$ cat config.mk
export PLATFORM = asap7
export DESIGN_NAME = serial_cmp_izq_der
export DESIGN_NICKNAME = d
export VERILOG_FILES = /design/src/rtl/serial_cmp_izq_der.sv
export SDC_FILE = /design/constraint.sdc
export NUM_CORES = 1
export LEC_CHECK = 0
export ABC_AREA = 1
export BUFFER_PORTS_ARGS = -buffer_cell BUFx2_ASAP7_75t_R
export CORE_ASPECT_RATIO = 1.25
export CORE_MARGIN = 2
export CORE_UTILIZATION = 53
export CORNER = BC
export CTS_BUF_LIST = BUFx4_ASAP7_75t_R
export CTS_CLUSTER_SIZE = 25
export DETAILED_ROUTE_END_ITERATION = 7
export PLACE_DENSITY = 0.79
export SLEW_MARGIN = 0
export SYNTH_ARGS = -nofsm -noshare
export SYNTH_HDL_FRONTEND = slang
export SYNTH_SLANG_ARGS = --single-unit
$ cat constraint.sdc
# times in ps, capacitances in fF
create_clock -name clk -period 150 [get_ports clk]
set_clock_uncertainty 10 [all_clocks]
set_input_delay 37.5 -clock clk [delete_from_list [all_inputs] [get_ports clk]]
set_output_delay 37.5 -clock clk [all_outputs]
set_load 0.5 [all_outputs]
$ cat src/rtl/serial_cmp_izq_der.sv
// -----------------------------------------------------------------------------
// serial_cmp_izq_der
//   Sequential magnitude comparator for two (N+1)-bit words. It scans one bit
//   per clock, starting at the MSB and moving towards the LSB (left to right).
//   A 2-bit initial comparison state lets this stage sit behind a
//   more-significant stage in a cascade.
//
// Parameters
//   N          MSB index of the compared words (word width = N+1)
//
// Ports
//   clk        system clock; all state changes on the rising edge
//   reset      asynchronous, active-high reset
//   start      comparison request; sampled only in IDLE
//   palabraA   operand A, captured on the accepted start edge
//   palabraB   operand B, captured on the accepted start edge
//   x_in       initial state: 00 equal, 10 A greater, 01 B greater, 11 as 00
//   busy       high while in SHIFT or DONE
//   done       one-cycle pulse in DONE
//   gt/eq/lt   registered one-hot result, held until the next comparison ends
//   Z          alias of gt
//
// Optional build macro
//   SERIAL_CMP_EARLY_EXIT_EN  leave SHIFT as soon as the outcome is decided.
//                             Results are the same; only latency changes.
// -----------------------------------------------------------------------------
module serial_cmp_izq_der #(
   parameter int unsigned N = 4
) (
   input  logic         clk,
   input  logic         reset,
   input  logic         start,
   input  logic [N:0]   palabraA,
   input  logic [N:0]   palabraB,
   input  logic [1:0]   x_in,
   output logic         busy,
   output logic         done,
   output logic         gt,
   output logic         eq,
   output logic         lt,
   output logic         Z
);

   // Counter width: clog2(N+1), never below one bit.
   localparam int unsigned CW = ((N + 1) > 1) ? $clog2(N + 1) : 1;

   typedef enum logic [1:0] {
      IDLE  = 2'd0,
      SHIFT = 2'd1,
      DONE  = 2'd2
   } state_t;

   // Running comparison state encodings.
   localparam logic [1:0] X_EQ = 2'b00;
   localparam logic [1:0] X_GT = 2'b10;
   localparam logic [1:0] X_LT = 2'b01;

   state_t        state;
   logic [N:0]    reg_a;
   logic [N:0]    reg_b;
   logic [1:0]    x;
   logic [CW-1:0] cnt;

   logic [1:0]    x_next;
   logic          scan_exit;

   // Next comparison state from the current MSBs. Once decided, x is frozen,
   // so the first differing bit (scanning from the left) wins.
   always_comb begin
      x_next = x;
      if (x == X_EQ) begin
         if (reg_a[N] && !reg_b[N]) begin
            x_next = X_GT;
         end else if (!reg_a[N] && reg_b[N]) begin
            x_next = X_LT;
         end
      end
   end

   // cnt == 0 means this edge handles bit 0, the last one.
   always_comb begin
`ifdef SERIAL_CMP_EARLY_EXIT_EN
      scan_exit = (cnt == '0) || (x_next != X_EQ);
`else
      scan_exit = (cnt == '0);
`endif
   end

   always_ff @(posedge clk or posedge reset) begin
      if (reset) begin
         state <= IDLE;
         reg_a <= '0;
         reg_b <= '0;
         x     <= X_EQ;
         cnt   <= '0;
         busy  <= 1'b0;
         done  <= 1'b0;
         gt    <= 1'b0;
         eq    <= 1'b1;
         lt    <= 1'b0;
      end else begin
         case (state)
            IDLE: begin
               done <= 1'b0;
               if (start) begin
                  reg_a <= palabraA;
                  reg_b <= palabraB;
                  // 11 from the cascade is meaningless and means "equal".
                  x     <= (x_in == 2'b11) ? X_EQ : x_in;
                  cnt   <= CW'(N);
                  busy  <= 1'b1;
                  state <= SHIFT;
               end
            end

            SHIFT: begin
               x     <= x_next;
               reg_a <= reg_a << 1;
               reg_b <= reg_b << 1;
               cnt   <= cnt - 1'b1;
               if (scan_exit) begin
                  gt    <= (x_next == X_GT);
                  lt    <= (x_next == X_LT);
                  eq    <= (x_next == X_EQ);
                  done  <= 1'b1;
                  state <= DONE;
               end
            end

            DONE: begin
               done  <= 1'b0;
               busy  <= 1'b0;
               state <= IDLE;
            end

            default: begin
               done  <= 1'b0;
               busy  <= 1'b0;
               state <= IDLE;
            end
         endcase
      end
   end

   assign Z = gt;

endmodule

==> reports/metrics.yaml, run 1 <==
io_pins: 21
wl_per_cell_um: 1.54
drive_gt1_frac: 0.441
routed-wl-m4_um: 32
mostFrequentLayoutCells: "27 x BUFx3, 24 x BUFx2, 22 x DFFASRHQNx1, 22 x TIEHIx1, 16 x OAI21x1"
fin_area_um2: 25.0
nFillCells: 151
clockRootBuffer: "BUFx4"
criticalPathCategory: "flip-flop to flip-flop"
antenna_cells: 0
start_util: 0.562
rsz0062_at_grt: "true"
syn_area_um2: 17.9
ctsLongestPathBuffers: 2
synthCells: 116
syn_area_per_cell_um2: 0.154
synthToLayoutAreaGrowth_pct: 39.9
worstPathRequired_ps: 168
post-dp-hpwl_um: 263
rows: 23
grt_pass1_wl_um: 563
hold_path_class: "input pin to flip-flop"
die_x_um: 9.20
fin_ws_ps: -10.4
p_sw_mw: 0.631
powerDensity_nw_per_um2: 60000
drt_first_iter_violations: 6
htreeDepth: 1
cts.sinks: 22
yosys_warnings: 1
post-route-drc-count: 0
vias: 1289
wl_m2_um: 115
drv_cap: 0
numPortBuffers: 20
drv_slew: 0
placed_cells_incl_taps: 213
outcome: "finished with violations"
p_seq_frac: 0.300
path_max_fanout: 5
routed_wl_um: 371
arrival_ps: 178
cts_tree: "done"
pwr-share-comb: 0.622
power_frac_clock: 0.078
ant_nets: 0
cts_buffers: 3
fin_crit_ps: 160
intPower_mw: 0.871
synth_seq_cells: 22
startpoint_type: "flip-flop"
setup_violations: 21
grt_overflow: 0
dieArea_um2: 96.5
fmax_ghz: 6.23
core_area_um2: 31.9
drt_first_pass_iters: 2
grt_max_degree: 23
gp_congestion: 0.504
clkSlewWorstSetupHoldPaths_ps: 18
min_period_over_period: 1.07
ys_seq_area_frac: 0.466
tightest_slew_ps: 40.9
die_h_um: 10.5
final-hold-violation-count: 0
final_cells: 241
clk_latency_ps: 39
vias_per_cell: 5.35
nNetsFinal: 211
grt_usage: 0.0447
power_leakage_nw: 12.4
slew_headroom: 0.872
postPlaceCellArea_um2: 22.3
worst_setup_path_end_kind: "flip-flop"
violations: "setup timing"
grt_pass1_vias: 1228
switching_share: 0.420
ir_drop_v: 0.0344
final_common_cell: "BUFx3"
synth_cell_types: 23
wl_m3_um: 206
cells by family after synthesis:
family	Yosys count	share of synthesized area
xor+xnor	1	0.00896
flops	22	0.466
simple gates	36	0.196
buf+inv	22	0.0945
compound gates	34	0.231
other cells	1	0.00244
layout make-up:
type | instances | area (um^2) | area share
clock buffers | 3 | 0.306 | 0.0122
clock inverters | 1 | 0.0583 | 0.00233
inverters | 17 | 0.816 | 0.0326
multi-input cells | 71 | 7.96 | 0.318
flip-flops and latches | 22 | 8.34 | 0.333
well taps | 46 | 1.34 | 0.0536
tie cells | 22 | 0.962 | 0.0384
repair buffers | 59 | 5.25 | 0.210
critical path: stages (launching register included):
cell and delay, ps:
DFFASRHQNx1 56, NAND2x1 27, INVx2 12, NOR2x2 12
BUFx6f 18, NAND2x2 7, OAI21x1 6
through the flow:
stage / setup TNS (ps) / hold slack, ps / worst slack (ps) / utilization / total power [mW]
2_1_floorplan: -23.7 / 27.8 / -2.82 / - / 1.11
3_3_place_gp: -4.98 / 29.1 / -2.06 / 0.701 / 1.23
3_5_place_dp: -56.1 / 29.3 / -6.13 / 0.701 / 1.25
4_1_cts: -102 / 0.553 / -8.86 / 0.735 / 1.41
5_1_grt: -244 / 0.188 / -15.0 / 0.786 / 1.56
6_report: -144 / 1.40 / -10.4 / 0.786 / 1.50
synth_stat cells:
cell	instances	share of area
BUFx12f	2	0.029
AOI21x1	2	0.013
AO21x1	3	0.015
NAND2x1	16	0.078
NAND2x2	2	0.016
AOI22x1	8	0.065
INVx2	2	0.0065
AND2x2	1	0.0049
XOR2x2	1	0.0090
BUFx6f	2	0.016
INVx3	1	0.0041
NOR2x2	3	0.024
DFFASRHQNx1	22	0.47
OAI22x1	1	0.0081
BUFx2	1	0.0041
OR2x2	6	0.029
OA21x2	2	0.011
OAI21x1	16	0.10
NAND3x1	1	0.0090
AO22x1	2	0.015
TIEHIx1	1	0.0024
NOR2x1	7	0.034
INVx1	14	0.034
timing repair:
item / CTS / global route
endpoints found under the setup margin: 23 / 26
setup buffers: 4 / 8
resized for setup: 11 / 6
pin swaps: 2 / 4
endpoints found under the hold margin: 2 / 7
hold buffers: 2 / 7
gates cloned: 0 / 3
state kept, by name (all words and copies together) (netlist names):
name	flops
reg_a	5
reg_b	5
cnt	3
state	2
x	2
Z	1
busy	1
done	1
eq	1
lt	1
layer usage:
layer  GRT usage  up-vias  part of all wire
M7             0        -                 0
M6             0        0                 0
M5        0.0231        0             0.043
M4        0.0144       16             0.086
M3        0.0952       69              0.56
M2        0.0844      698              0.31
M1             -      506                 -
final timing paths:
path / start / endpoint / slack (ps) / cells past startpoint
setup / recovery: state[1] / x[1] / -10 / 6
hold / removal: palabraA[2] / reg_a[2] / 1 / 3
setup reg to reg: state[1] / x[1] / -10 / 6
hold reg to reg: reg_a[2] / reg_a[2] / 31 / 1
max in group asynchronous: reset / eq / 93 / 4
min in group asynchronous: reset / lt / 13 / 4
power groups by stage:
| stage | registers, mW | logic, mW | clock network, mW |
|---|---|---|---|
| after global placement | 0.453 | 0.779 | 0 |
| after detailed placement | 0.457 | 0.793 | 0 |
| final | 0.450 | 0.934 | 0.118 |
| after floorplan | 0.463 | 0.647 | 0 |
| after CTS | 0.452 | 0.842 | 0.120 |
| after global routing | 0.456 | 0.972 | 0.129 |
(Power assumes the default switching activity.)
==> run 2, diff against run 1 <==
Settings changed: RECOVER_POWER set to 50.
==> reports/metrics.yaml, run 2 (synthesized netlist as in run 1, its figures left out) <==
grt_pass1_vias: 1228
grt_max_degree: 23
rsz0062_at_grt: "true"
rows: 23
die_h_um: 10.5
hold_path_class: "input pin to flip-flop"
use_m2: 0.0844
path_max_fanout: 6
arrival_ps: 177
grt_pass1_wl_um: 563
worstPathRequired_ps: 167
outcome: "finished with violations"
use_m4: 0.0144
mostFrequentLayoutCells: "27 x BUFx3, 25 x BUFx2, 22 x DFFASRHQNx1, 22 x TIEHIx1, 16 x OAI21x1"
vias_per_cell: 5.35
drv_slew: 0
io_pins: 21
fmax_ghz: 6.23
htreeDepth: 1
grt_overflow: 0
criticalPathCategory: "flip-flop to flip-flop"
fin_crit_ps: 161
powerDensity_nw_per_um2: 60200
dieArea_um2: 96.5
gp_congestion: 0.504
core_area_um2: 31.9
numPortBuffers: 20
cts.sinks: 22
power_leakage_nw: 12.3
clk_latency_ps: 39
post-dp-hpwl_um: 263
clkSlewWorstSetupHoldPaths_ps: 18
setup_violations: 22
final-hold-violation-count: 0
drt_first_iter_violations: 8
final_common_cell: "BUFx3"
utilization: 0.784
start_util: 0.562
startpoint_type: "flip-flop"
violations: "setup timing"
tightest_slew_ps: 77.7
min_period_over_period: 1.07
ir_drop_v: 0.0344
fin_area_um2: 25.0
grt.busiest_layer: "M3"
slew_headroom: 0.757
nFillCells: 151
wl_per_cell_um: 1.54
cts_buffers: 3
fin_ws_ps: -10.5
total_power_mw: 1.50
drt_first_pass_iters: 2
antenna_cells: 0
placed_cells_incl_taps: 213
worst_setup_path_end_kind: "flip-flop"
die_x_um: 9.20
drive_gt1_frac: 0.441
postPlaceCellArea_um2: 22.3
ctsLongestPathBuffers: 2
nNetsFinal: 211
ant_nets: 0
grt_util_m3: 0.0952
top_regs: "reg_a (5), reg_b (5), cnt (3)"
drv_cap: 0
grt_usage: 0.0447
vias: 1290
clockRootBuffer: "BUFx4"
final_cells: 241
post-route-drc-count: 0
cts_tree: "done"
tns_ps: -152
synthToLayoutAreaGrowth_pct: 39.5
routed_wl_um: 372
==> run 2: path summary, 6_finish.rpt <==
path / start / slack (ps) / to / depth (start not counted)
setup reg to reg: state[1] / -11 / reg_a[3] / 5
setup / recovery: state[1] / -11 / reg_a[3] / 5
min in group asynchronous: reset / 22 / lt / 4
hold / removal: palabraA[2] / 1 / reg_a[2] / 3
hold reg to reg: reg_a[2] / 31 / reg_a[2] / 1
max in group asynchronous: reset / 70 / eq / 4
==> run 2: final cells by class <==
class | count | area, um^2 | share of cell area
Sequential cell | 22 | 8.34 | 0.334
Clock buffer | 3 | 0.306 | 0.0123
Tie cell | 22 | 0.962 | 0.0386
Tap cell | 46 | 1.34 | 0.0537
Multi-Input combinational cell | 71 | 7.96 | 0.319
Timing Repair Buffer | 59 | 5.18 | 0.207
Inverter | 17 | 0.816 | 0.0327
Clock inverter | 1 | 0.0583 | 0.00234
==> run 2: routing by layer <==
layer	vias up	routed length [um]
M3	68	209
M5	0	16
M6	0	0
M1	506	-
M7	-	0
M4	16	31
M2	700	114
==> run 2: report_power, final <==
| part | leakage, nW | switching (mW) | internal (mW) |
|---|---|---|---|
| Sequential | 2.51 | 0.0846 | 0.366 |
| Combinational | 9.53 | 0.479 | 0.455 |
| Clock | 0.261 | 0.0676 | 0.0504 |
| Total | 12.3 | 0.631 | 0.871 |
==> run 2: stage by stage <==
stage	worst slack, ps	hold WS [ps]
2_1_floorplan	-2.82	27.8
3_3_place_gp	-2.06	29.1
3_5_place_dp	-6.13	29.3
4_1_cts	-8.86	0.553
5_1_grt	-15.0	0.188
6_report	-10.5	1.36
==> run 2: what timing repair did <==
item / 4_1_cts / 5_1_grt
cloned: 0 / 3
hold buffers: 2 / 7
setup buffers: 4 / 8
pin swaps: 2 / 4
gates resized for setup: 11 / 6
hold endpoints to repair: 2 / 7
endpoints found under the setup margin: 23 / 26
==> run 2: critical path, stage by stage, from the launching register on <==
cell and delay [ps]:
DFFASRHQNx1 56, BUFx3 22, NAND2x2 15, BUFx6f 20, OAI21x1 11, AOI22x1 11
==> run 3, diff against run 2 <==
Settings changed: CAP_MARGIN set to 40, REMOVE_ABC_BUFFERS set to 1.
==> reports/metrics.yaml, run 3 (synthesized netlist as in run 1, its figures left out) <==
grt_usage: 0.0447
final_common_cell: "BUFx2"
grt_max_degree: 14
dieArea_um2: 96.5
routed_wl_um: 356
cp_slowest_cell: "DFFASRHQNx1"
slew_headroom: 0.878
ant_nets: 0
postPlaceCellArea_um2: 22.5
fin_ws_ps: -9.29
antenna_cells: 0
clk_latency_ps: 40
post-dp-hpwl_um: 270
numPortBuffers: 20
drive_gt1_frac: 0.433
ir_drop_v: 0.0324
fmax_ghz: 6.28
violations: "setup timing"
crit_chain: "NAND2x1 -> INVx2 -> NOR2x2 -> BUFx6f -> AO22x2"
drt_first_iter_violations: 20
final_cells: 240
grt_pass1_vias: 1284
worstPathRequired_ps: 167
fin_area_um2: 24.9
drt_first_pass_iters: 2
multiInputGateArea_um2: 7.90
cts_tree: "done"
register_area_um2: 8.34
path_max_fanout: 5
clkSlewWorstSetupHoldPaths_ps: 19
grt_pass1_wl_um: 565
setup_violations: 21
mostFrequentLayoutCells: "27 x BUFx2, 23 x BUFx3, 22 x DFFASRHQNx1, 22 x TIEHIx1, 16 x OAI21x1"
start_util: 0.562
power_leakage_nw: 12.2
fin_crit_ps: 159
die_h_um: 10.5
drv_slew: 0
gp_congestion: 0.490
hold_path_class: "input pin to async pin"
die_x_um: 9.20
ctsLongestPathBuffers: 2
final-hold-violation-count: 0
arrival_ps: 177
min_period_over_period: 1.06
grt_overflow: 0
wl_m3_um: 189
top_regs: "reg_a (5), reg_b (5), cnt (3)"
vias_per_cell: 5.37
startpoint_type: "flip-flop"
vias: 1289
cts.sinks: 22
wl_per_cell_um: 1.48
synthToLayoutAreaGrowth_pct: 39.1
rows: 23
drv_cap: 0
outcome: "finished with violations"
nFillCells: 146
powerDensity_nw_per_um2: 59700
criticalPathCategory: "flip-flop to flip-flop"
placed_cells_incl_taps: 214
worst_setup_path_end_kind: "flip-flop"
worst_hold_slack_ps: 1.98
io_pins: 21
cts_buffers: 3
tightest_slew_ps: 39.0
rsz0062_at_grt: "true"
nNetsFinal: 210
max_stage_delay_ps: 55
post-route-drc-count: 0
routed-wl-m4_um: 29
wl_m2_um: 116
clockRootBuffer: "BUFx4"
htreeDepth: 1
post-place-ws_ps: -4.64
core_area_um2: 31.9
-- run 3: what timing repair did --
action,CTS,global route
resized for setup,9,5
hold endpoints to repair,7,7
hold buffers,4,7
pin swaps,1,6
endpoints found under the setup margin,21,22
gates cloned,0,1
setup buffers,5,5
-- run 3: routing by layer --
metal / vias up / share of wire / global-route usage
M7: - / 0 / 0
M6: 0 / 0 / 0
M5: 0 / 0.059 / 0.0273
M4: 13 / 0.081 / 0.0152
M3: 71 / 0.53 / 0.0964
M2: 701 / 0.33 / 0.0786
M1: 504 / - / -
-- run 3: stage by stage --
step                      TNS (ps)  power, mW   util
after detailed placement     -40.9       1.26  0.705
final                         -111       1.49  0.781
after global routing          -184       1.54  0.781
after global placement       -18.9       1.24  0.705
after floorplan               -686       1.04      -
after CTS                    -81.3       1.42  0.744
-- run 3: report_power, final --
| group | internal (mW) | switching [mW] |
|---|---|---|
| Combinational | 0.447 | 0.468 |
| Sequential | 0.365 | 0.0829 |
| Clock | 0.0518 | 0.0719 |
| Total | 0.864 | 0.622 |
-- run 3: final timing paths --
| check | cells after the start | slack (ps) | end | start |
|---|---|---|---|---|
| setup / recovery | 5 | -9 | reg_a[0] | state[1] |
| hold / removal | 3 | 2 | busy | reset |
| setup reg to reg | 5 | -9 | reg_a[0] | state[1] |
| hold reg to reg | 1 | 29 | reg_a[1] | reg_a[1] |
| max in group asynchronous | 4 | 78 | eq | reset |
| min in group clk | 3 | 11 | reg_b[0] | palabraB[0] |
-- run 3: layout make-up --
class                           instances  area share
Clock inverter                          1     0.00293
Sequential cell                        22       0.335
Clock buffer                            3      0.0123
Tap cell                               46      0.0539
Timing Repair Buffer                   58       0.207
Multi-Input combinational cell         71       0.318
Inverter                               17      0.0328
Tie cell                               22      0.0387
-- run 3: critical path: cells and delay by family (launching register included) --
kind	cells	cell delay, ps
buf+inv	2	28
compound gates	1	16
simple gates	2	36
flops	1	55
